### src/rtl/cpu_pkg.sv
// Shared opcode, shift and instruction-field definitions for the 8-bit CPU.
package cpu_pkg;

  typedef enum logic [3:0] {
    OP_NOP = 4'h0,
    OP_LDI = 4'h1,
    OP_MOV = 4'h2,
    OP_ADD = 4'h3,
    OP_ADC = 4'h4,
    OP_SUB = 4'h5,
    OP_SBC = 4'h6,
    OP_AND = 4'h7,
    OP_OR  = 4'h8,
    OP_XOR = 4'h9,
    OP_CMP = 4'hA,
    OP_SHF = 4'hB,
    OP_SPH = 4'hC,
    OP_OUT = 4'hD,
    OP_IN  = 4'hE,
    OP_JMP = 4'hF
  } opcode_t;

  typedef enum logic [1:0] {
    SHF_SHL = 2'd0,
    SHF_SHR = 2'd1,
    SHF_ROL = 2'd2,
    SHF_ROR = 2'd3
  } shf_t;

  // PSW bit positions
  localparam int unsigned PSW_C = 0;
  localparam int unsigned PSW_Z = 1;
  localparam int unsigned PSW_N = 2;
  localparam int unsigned PSW_V = 3;

  // Instruction word field positions
  localparam int unsigned OP_MSB  = 15;
  localparam int unsigned OP_LSB  = 12;
  localparam int unsigned RD_MSB  = 11;
  localparam int unsigned RD_LSB  = 9;
  localparam int unsigned I_BIT   = 8;
  localparam int unsigned RS_MSB  = 2;
  localparam int unsigned RS_LSB  = 0;
  localparam int unsigned IMM_MSB = 7;
  localparam int unsigned IMM_LSB = 0;

endpackage

### src/rtl/alu8.sv
// Combinational 8-bit ALU for ops ADD..SHF; for SHF the sub-op is carried in i_b[1:0].
module alu8
  import cpu_pkg::*;
(
  input  logic [3:0] i_op,
  input  logic [7:0] i_a,
  input  logic [7:0] i_b,
  input  logic       i_cin,
  output logic [7:0] o_r,
  output logic       o_c,
  output logic       o_v,
  output logic       o_z,
  output logic       o_n
);

  opcode_t    w_op;
  shf_t       w_shf;
  logic [8:0] w_sum;
  logic [8:0] w_diff;

  assign w_op  = opcode_t'(i_op);
  assign w_shf = shf_t'(i_b[1:0]);

  // 9-bit add/subtract; bit 8 is carry (add) or borrow (subtract)
  always_comb begin
    w_sum  = {1'b0, i_a} + {1'b0, i_b} + 9'((w_op == OP_ADC) ? i_cin : 1'b0);
    w_diff = {1'b0, i_a} - {1'b0, i_b} - 9'((w_op == OP_SBC) ? i_cin : 1'b0);
  end

  // Result, carry and overflow selection by opcode
  always_comb begin
    o_r = i_b;
    o_c = i_cin;
    o_v = 1'b0;
    case (w_op)
      OP_ADD, OP_ADC: begin
        o_r = w_sum[7:0];
        o_c = w_sum[8];
        o_v = (i_a[7] == i_b[7]) && (w_sum[7] != i_a[7]);
      end
      OP_SUB, OP_SBC, OP_CMP: begin
        o_r = w_diff[7:0];
        o_c = w_diff[8];
        o_v = (i_a[7] != i_b[7]) && (w_diff[7] != i_a[7]);
      end
      OP_AND: o_r = i_a & i_b;
      OP_OR:  o_r = i_a | i_b;
      OP_XOR: o_r = i_a ^ i_b;
      OP_SHF: begin
        case (w_shf)
          SHF_SHL: begin o_r = {i_a[6:0], 1'b0};  o_c = i_a[7]; end
          SHF_SHR: begin o_r = {1'b0, i_a[7:1]};  o_c = i_a[0]; end
          SHF_ROL: begin o_r = {i_a[6:0], i_cin}; o_c = i_a[7]; end
          default: begin o_r = {i_cin, i_a[7:1]}; o_c = i_a[0]; end
        endcase
      end
      default: ;
    endcase
  end

  assign o_z = (o_r == 8'h00);
  assign o_n = o_r[7];

endmodule

### src/rtl/exec_stage.sv
// Execute stage: register file, ALU, PSW, page register and I/O port; one instruction per clock.
module exec_stage
  import cpu_pkg::*;
#(
  parameter int unsigned NREGS     = 8,
  parameter logic [7:0]  PCH_RESET = 8'h00
) (
  input  logic        CLK,
  input  logic        RESET,
  input  logic [15:0] PRG,
  input  logic [7:0]  PORT_IN,
  output logic [7:0]  PSW,
  output logic [7:0]  PCH,
  output logic [7:0]  PORT_OUT,
  output logic        PORT_STB
);

  localparam int unsigned IW       = (NREGS > 1) ? $clog2(NREGS) : 1;
  localparam logic [2:0]  IDX_MASK = 3'(NREGS - 1);

  logic [7:0]    r_regs [NREGS];
  logic [3:0]    r_psw;
  logic [7:0]    r_pch;
  logic [7:0]    r_port_out;
  logic          r_port_stb;

  opcode_t       w_op;
  logic [IW-1:0] w_rd;
  logic [IW-1:0] w_rs;
  logic [7:0]    w_imm;
  logic [7:0]    w_a;
  logic [7:0]    w_b;
  logic [7:0]    w_alu_b;
  logic [7:0]    w_alu_r;
  logic          w_alu_c;
  logic          w_alu_v;
  logic          w_alu_z;
  logic          w_alu_n;
  logic          w_reg_we;
  logic [7:0]    w_reg_wdata;
  logic          w_psw_we;
  logic [3:0]    w_psw_next;

  // Instruction decode and operand fetch; register indices wrap modulo NREGS
  assign w_op    = opcode_t'(PRG[OP_MSB:OP_LSB]);
  assign w_rd    = IW'(PRG[RD_MSB:RD_LSB] & IDX_MASK);
  assign w_rs    = IW'(PRG[RS_MSB:RS_LSB] & IDX_MASK);
  assign w_imm   = PRG[IMM_MSB:IMM_LSB];
  assign w_a     = r_regs[w_rd];
  assign w_b     = PRG[I_BIT] ? w_imm : r_regs[w_rs];
  // SHF ignores I and takes its sub-op from the immediate field
  assign w_alu_b = (w_op == OP_SHF) ? w_imm : w_b;

  alu8 u_alu (
    .i_op  (PRG[OP_MSB:OP_LSB]),
    .i_a   (w_a),
    .i_b   (w_alu_b),
    .i_cin (r_psw[PSW_C]),
    .o_r   (w_alu_r),
    .o_c   (w_alu_c),
    .o_v   (w_alu_v),
    .o_z   (w_alu_z),
    .o_n   (w_alu_n)
  );

  // Write-back selection for the register file and PSW
  always_comb begin
    w_reg_we    = 1'b0;
    w_reg_wdata = w_alu_r;
    w_psw_we    = 1'b0;
    w_psw_next  = r_psw;
    w_psw_next[PSW_C] = w_alu_c;
    w_psw_next[PSW_Z] = w_alu_z;
    w_psw_next[PSW_N] = w_alu_n;
    w_psw_next[PSW_V] = w_alu_v;
    case (w_op)
      OP_LDI: begin w_reg_we = 1'b1; w_reg_wdata = w_imm; end
      OP_MOV: begin w_reg_we = 1'b1; w_reg_wdata = w_b; end
      OP_IN:  begin w_reg_we = 1'b1; w_reg_wdata = PORT_IN; end
      OP_ADD, OP_ADC, OP_SUB, OP_SBC, OP_AND, OP_OR, OP_XOR, OP_SHF: begin
        w_reg_we = 1'b1;
        w_psw_we = 1'b1;
      end
      OP_CMP: w_psw_we = 1'b1;
      default: ;
    endcase
  end

  // Architectural state update; reset wins over any instruction
  always_ff @(posedge CLK) begin
    if (RESET) begin
      for (int i = 0; i < int'(NREGS); i++) r_regs[i] <= 8'h00;
      r_psw      <= 4'h0;
      r_pch      <= PCH_RESET;
      r_port_out <= 8'h00;
      r_port_stb <= 1'b0;
    end else begin
      if (w_reg_we)        r_regs[w_rd] <= w_reg_wdata;
      if (w_psw_we)        r_psw        <= w_psw_next;
      if (w_op == OP_SPH)  r_pch        <= w_b;
      if (w_op == OP_OUT)  r_port_out   <= w_b;
      r_port_stb <= (w_op == OP_OUT);
    end
  end

  assign PSW      = {4'b0000, r_psw};
  assign PCH      = r_pch;
  assign PORT_OUT = r_port_out;
  assign PORT_STB = r_port_stb;

endmodule

### config.mk
export PLATFORM = asap7
export DESIGN_NAME = exec_stage
export DESIGN_NICKNAME = d
export VERILOG_FILES = /design/src/rtl/cpu_pkg.sv /design/src/rtl/alu8.sv /design/src/rtl/exec_stage.sv
export SDC_FILE = /design/constraint.sdc
export NUM_CORES = 1
export LEC_CHECK = 0
export BUFFER_PORTS_ARGS = -buffer_cell BUFx2_ASAP7_75t_R
export CAP_MARGIN = 20
export CORE_ASPECT_RATIO = 0.6
export CORE_MARGIN = 1.5
export CORE_UTILIZATION = 62
export CORNER = BC
export DETAILED_ROUTE_END_ITERATION = 10
export GPL_TIMING_DRIVEN = 0
export PLACE_DENSITY = 0.83
export SYNTH_ARGS = -nofsm -noshare
export SYNTH_HDL_FRONTEND = slang
export SYNTH_SLANG_ARGS = --single-unit
### constraint.sdc
# times in ps, capacitances in fF
create_clock -name CLK -period 740 [get_ports CLK]
set_input_delay 222 -clock CLK [delete_from_list [all_inputs] [get_ports CLK]]
set_output_delay 222 -clock CLK [all_outputs]
set_load 1 [all_outputs]
==> qor.yml, run 1 <==
ys_seq_elements: 85
antennaDiodeCount: 0
rsz0062_at_grt: "no"
fin_setup_tns_ps: 0
first_pass_iters: 4
fin_skew_ps: 5.83
htree_levels: 3
period_needed_ps: 640
die_x_um: 19.9
vdd_drop_max_mv: 1.43
cp_top_family: "compound AO/OA/AOI/OAI gates"
required_ps: 791
die-area_um2: 260
cp_num_buf_inv: 6
setup_viol: 0
core_area_um2: 168
wl_per_cell_um: 2.90
grt_pass1_wl_um: 4370
ios: 51
pwr_density_cell_nw_per_um2: 4640
ant_nets: 0
clock_path_buffers: 2
clk_latency_ps: 52
clock-sinks: 85
cts_hold_buffers: 0
grt_max_degree: 16
cts_setup_buffers: 0
ys.flop_type: "DFFHQNx1"
synth.top_cell.area_share: 0.235
place_area_um2: 111
first_iter_violations: 354
syn_inst: 894
overflow: 0
relSlewSlack: 0.700
synth_area_um2: 106
hold_viol_final: 0
cp_cell_sequence: "BUFx2 > BUFx4f > BUFx2 > AND2x2 > AO21x1 > AOI22x1 > AO32x1 > AO21x1 > INVx1 > FAx1 > INVx1 > AOI221x1 > NOR3x1 > FAx1 > INVx1 > OR5x1 > AND4x1 > AO32x1 > AO21x1 > AND4x1 > OA211x2 > OA211x2"
arrival_ps: 691
area_delta_synth_final_pct: 6.83
yosysWarningCount: 1
yosysMostFrequentCell: "INVx1"
place_congestion: 0.682
cp_slowest_cell: "AO32x1"
cts_tree: "built"
ys_seq_area_frac: 0.235
worstMarginPinSlew_ps: 96.1
cts_root_buf: "BUFx4"
cts_resized: 0
start_util: 0.630
cpPeakStageDelay_ps: 34
grtUsageTotal: 0.135
slew_viol_final: 0
finalCritPeriodShare: 0.865
syn_avg_cell_area_um2: 0.118
cp_max_fo: 10
grt_pass1_vias: 7509
ys_async_sr_fraction: 0
num_vias: 9231
portBuffers: 40
leakage_nw: 76.4
ys_types: 54
drc: 0
max_freq_mhz: 1560
synthTopCellsByCount: "INVx1, AO21x1, DFFHQNx1"
cts_made_buffers: 9
yosys-top-cells-area: "DFFHQNx1, AO21x1, OA21x2"
fin_area_um2: 113
cp-start-kind: "input pin"
drv_cap: 0
yosys.area.top_type: "DFFHQNx1"
hold_class: "reg2reg"
path_clk_slew_ps: 22
nNetsFinal: 980
vias_per_cell: 8.99
crit_type: "in2reg"
routed_wl_um: 2980
die_y_um: 13.1
status: "finished clean"
cp-end-kind: "flop"
nFillCells: 936
rows: 37
layout-drive-gt1-share: 0.385
place_hpwl_um: 2370
-- cells in the final DEF (no fill, tap or decap), types with 6 or more instances in the layout --
master,count
AND2x2,52
AND3x1,21
AND4x1,13
AO21x1,89
AO21x2,7
AO221x1,11
AO222x2,8
AO32x1,9
AOI211x1,7
AOI21x1,19
AOI221x1,9
AOI22x1,7
BUFx2,89
BUFx3,6
BUFx4,9
BUFx4f,9
BUFx6f,12
DFFHQNx1,85
FAx1,6
INVx1,97
NAND2x1,49
NOR2x1,12
OA211x2,42
OA21x2,55
OA22x2,7
OAI21x1,41
OR2x2,18
OR3x1,60
OR4x1,24
XNOR2x2,10
-- logic make-up (layout without fill, tap and decap cells) --
group           after synthesis  after routing  share of synthesized area
other cells                   1              4                   0.000414
compound gates              340            340                      0.382
buf+inv                     177            233                      0.109
xor+xnor                     17             17                     0.0265
flops                        85             85                      0.235
simple gates                266            266                      0.234
fa+ha+maj                     8              8                     0.0141
-- stage by stage --
stage	power (mW)	cells	util	hold WS (ps)	worst slack, ps
3_3_place_gp	0.397	1011	0.661	46.5	46.9
6_report	0.524	1027	0.673	47.6	99.6
4_1_cts	0.518	1027	0.673	47.3	104
3_5_place_dp	0.398	1011	0.661	47.1	44.8
5_1_grt	0.533	1027	0.673	49.0	88.0
2_1_floorplan	0.367	897	-	45.4	110
-- path summary, 6_finish.rpt --
kind                            cells after the start  slack (ps)          from           end
worst max-delay path                               22         100        PRG[1]      r_psw[1]
worst min-delay path                                2          48  r_regs[4][3]  r_regs[4][3]
worst max register to register                     19         286  r_regs[7][0]      r_psw[1]
worst min register to register                      2          48  r_regs[4][3]  r_regs[4][3]
-- routing by layer --
layer / routed length [um] / global-route usage / vias to the layer above
M2: 1050 / 0.364 / 4773
M5: 45 / 0.0178 / 8
M7: 0 / 0 / -
M6: 6 / 0 / 0
M3: 1140 / 0.206 / 1064
M1: - / - / 3296
M4: 742 / 0.0801 / 90
-- layout make-up --
type | instances | area [um^2] | share of cell area
Clock buffer | 12 | 1.59 | 0.0141
Timing Repair Buffer | 40 | 2.92 | 0.0258
Clock inverter | 4 | 0.423 | 0.00375
Buffer | 75 | 6.93 | 0.0614
Multi-Input combinational cell | 631 | 69.3 | 0.614
Inverter | 102 | 4.56 | 0.0404
Tap cell | 74 | 2.16 | 0.0191
Tie cell | 4 | 0.175 | 0.00155
Sequential cell | 85 | 24.8 | 0.220
-- power by group --
part           total [mW]  internal (mW)  switching, mW
sequential          0.192          0.184        0.00768
clock               0.128         0.0582         0.0702
combinational       0.203         0.0894          0.114
total               0.524          0.332          0.191
-- worst min-delay path, cell delays in order (launching register included) --
cell	delay, ps
DFFHQNx1	42
OAI21x1	7
OA21x2	12
-- flip-flops by register name, indices dropped and copies added (netlist names) --
name and count:
r_regs 64, PCH 8, PORT_OUT 8, r_psw 4, PORT_STB 1
Note: power is estimated with default switching activity, not from simulation.
==> inputs of run 2 (changes only) <==
ABC_AREA = 1   (was unset)
==> run 2 against run 1 <==
Compared with the run above:
- sequential power about the same
- combinational power down 4%
- worst setup slack better by 32 ps
- core utilization up 0.13 points
- sequential cell count unchanged
- wire length down 4.2%
- cell count up 6.3%
- largest power group unchanged
- highest routed layer is now M5
==> qor.yml, run 2 <==
ios: 51  # unchanged
status: "finished clean"
cts_setup_buffers: 0  # unchanged
syn_avg_cell_area_um2: 0.118  # -0.38%
yosysMostFrequentCell: "INVx1"
rr_startpoint: "r_regs[4][0]"
place_congestion: 0.620  # -9.1%
rows: 38  # +2.7%
leakage_nw: 74.3  # -2.8%
finalCritPeriodShare: 0.822  # -0.0437
top_register: "r_regs"
drt-m2-wl_um: 1130  # +7.6%
wl_per_cell_um: 2.62  # -9.9%
path_clk_slew_ps: 22  # about the same
cts_hold_buffers: 0  # unchanged
place_hpwl_um: 2310  # -2.4%
clock-sinks: 85  # unchanged
vdd_drop_max_mv: 1.41  # -1.0%
routed_wl_um: 2860  # -4.2%
cts_made_buffers: 9  # unchanged
synth_area_um2: 113  # +6.6%
synth.top_cell.area_share: 0.220  # -0.0146
ff2ff_path_depth: 21  # +2
combPwrFrac: 0.384  # -0.004
layout-drive-gt1-share: 0.227  # -0.158
switchingPower_uw: 213  # +11%
seq_power_share: 0.372  # +0.005
r2r_slack_ps: 324  # +38 ps
fin_skew_ps: 6.10  # +0.260 ps
clock_path_buffers: 2  # unchanged
ys_seq_elements: 85  # unchanged
fin_setup_tns_ps: 0  # unchanged
drc: 0  # unchanged
synthTopCellsByCount: "INVx1, NAND2x1, NOR2x1"
required_ps: 790  # about the same
ys_seq_area_frac: 0.220  # -0.0146
num_vias: 9101  # -1.4%
area_delta_synth_final_pct: 6.73  # about the same
arrival_ps: 658  # -33 ps
vias_per_cell: 8.33  # -7.3%
drv_cap: 0  # unchanged
rr_endpoint: "r_psw[1]"
ant_nets: 0  # unchanged
cts_tree: "built"
multi_input_area_um2: 76.5  # +10%
antennaDiodeCount: 0  # unchanged
grt_pass1_wl_um: 4340  # -0.57%
ys.flop_type: "DFFHQNx1"
yosysWarningCount: 1  # unchanged
ys_types: 44  # -19%
htree_levels: 3  # unchanged
layout_common_cells: "INVx1, NAND2x1, NOR2x1"
final-seq-area_um2: 24.8  # unchanged
grtUsageTotal: 0.126  # -0.00821
cts_root_buf: "BUFx4"
die_y_um: 13.4  # +2.5%
largest_reg_flops: 64  # unchanged
die_x_um: 20.4  # +2.8%
first_iter_violations: 203  # -43%
grt_pass1_vias: 7878  # +4.9%
start_util: 0.631  # +0.00179
worstMarginPinSlew_ps: 80.9  # -15.2 ps
final_common_cell: "INVx1"
sw_frac_of_total: 0.421  # +0.0552
pwr_density_cell_nw_per_um2: 4210  # -9.2%
ys_async_sr_fraction: 0  # unchanged
rsz0062_at_grt: "no"
yosys.area.top_type: "DFFHQNx1"
syn_inst: 957  # +7.0%
nFillCells: 928  # -0.85%
nNetsFinal: 1043  # +6.4%
crit_type: "in2reg"
grt_max_degree: 18  # +2
hold_class: "reg2reg"
setup_viol: 0  # unchanged
overflow: 0  # unchanged
slew_viol_final: 0  # unchanged
cp-end-kind: "flop"
hold_viol_final: 0  # unchanged
cts_resized: 0  # unchanged
core_area_um2: 178  # +6.3%
yosys-top-cells-area: "DFFHQNx1, AOI21x1, OAI21x1"
cp-startpoint: "PRG[15]"
relSlewSlack: 0.747  # +0.0474
max_freq_mhz: 1640  # +5.3%
cp_max_fo: 10  # unchanged
holdWs_ps: 37.0  # -10.6 ps
clockPowerShare: 0.244  # about the same
portBuffers: 40  # unchanged
cp-endpoint: "r_psw[1]"
cp-start-kind: "input pin"
die-area_um2: 274  # +5.4%
period_needed_ps: 608  # -32.4 ps
first_pass_iters: 4  # unchanged
clk_latency_ps: 52  # about the same
p_int_uw: 293  # -12%
m4_length_um: 587  # -21%
m3_wirelength_um: 1110  # -2.3%
[run 2: power groups by stage]
| stage | clock network [mW] | logic (mW) | registers [mW] |
|---|---|---|---|
| 2_1_floorplan | 0 | 0.166 | 0.195 |
| 3_3_place_gp | 0 | 0.190 | 0.195 |
| 3_5_place_dp | 0 | 0.192 | 0.196 |
| 4_1_cts | 0.123 | 0.192 | 0.188 |
| 5_1_grt | 0.128 | 0.201 | 0.189 |
| 6_report | 0.123 | 0.195 | 0.189 |
[run 2: layout make-up]
class,count,share of cell area
multi-input combinational,687,0.636
clock buffer,10,0.00958
sequential,85,0.206
tie,4,0.00146
clock inverter,6,0.00970
inverter,137,0.0540
buffer,47,0.0406
tap,76,0.0184
timing repair buffer,40,0.0243
[run 2: worst min path at each step]
stage,startpoint,end,slack (ps),depth (start not counted)
2_1_floorplan,r_regs[0][1],r_regs[0][1],35,1
3_3_place_gp,r_regs[3][1],r_regs[3][1],36,1
3_5_place_dp,r_regs[3][1],r_regs[3][1],36,1
4_1_cts,r_regs[6][5],r_regs[6][5],37,1
5_1_grt,r_regs[6][5],r_regs[6][5],37,1
6_report,r_regs[0][1],r_regs[0][1],37,1
[run 2: stage by stage]
stage	util	instances	cell area, um^2	setup slack [ps]	total power, mW
detailed placement	0.661	1076	118	84.2	0.387
floorplan	-	960	113	149	0.361
global placement	0.661	1076	118	87.0	0.386
finish	0.674	1092	120	132	0.506
CTS	0.674	1092	120	144	0.504
global route	0.674	1092	120	124	0.518
[run 2: logic make-up after synthesis]
group	synth area share
compound gates	0.368
xor+xnor	0.0101
fa+ha+maj	0.0109
buf+inv	0.101
flops	0.220
other cells	0.000388
simple gates	0.290
[run 2: worst max-delay path, cell delays in order]
cell	delay [ps]
BUFx2	17
INVx3	11
NOR2x2	19
AND2x4	29
BUFx2	29
OAI21x1	33
INVx2	32
FAx1	45
INVx1	20
FAx1	43
INVx1	13
AOI22x1	11
OAI21x1	10
NOR3x1	14
NAND2x1	14
NOR2x1	12
NAND3x1	15
NOR2x1	10
NAND2x1	12
NOR3x1	16
NAND2x1	12
AOI21x1	8
[run 2: layer usage]
metal,up-vias,track usage,part of all wire
M2,4851,0.345,0.39
M7,-,0,0
M6,0,0,0
M5,0,0.0116,0.0098
M4,57,0.0600,0.21
M1,3284,-,-
M3,909,0.205,0.39
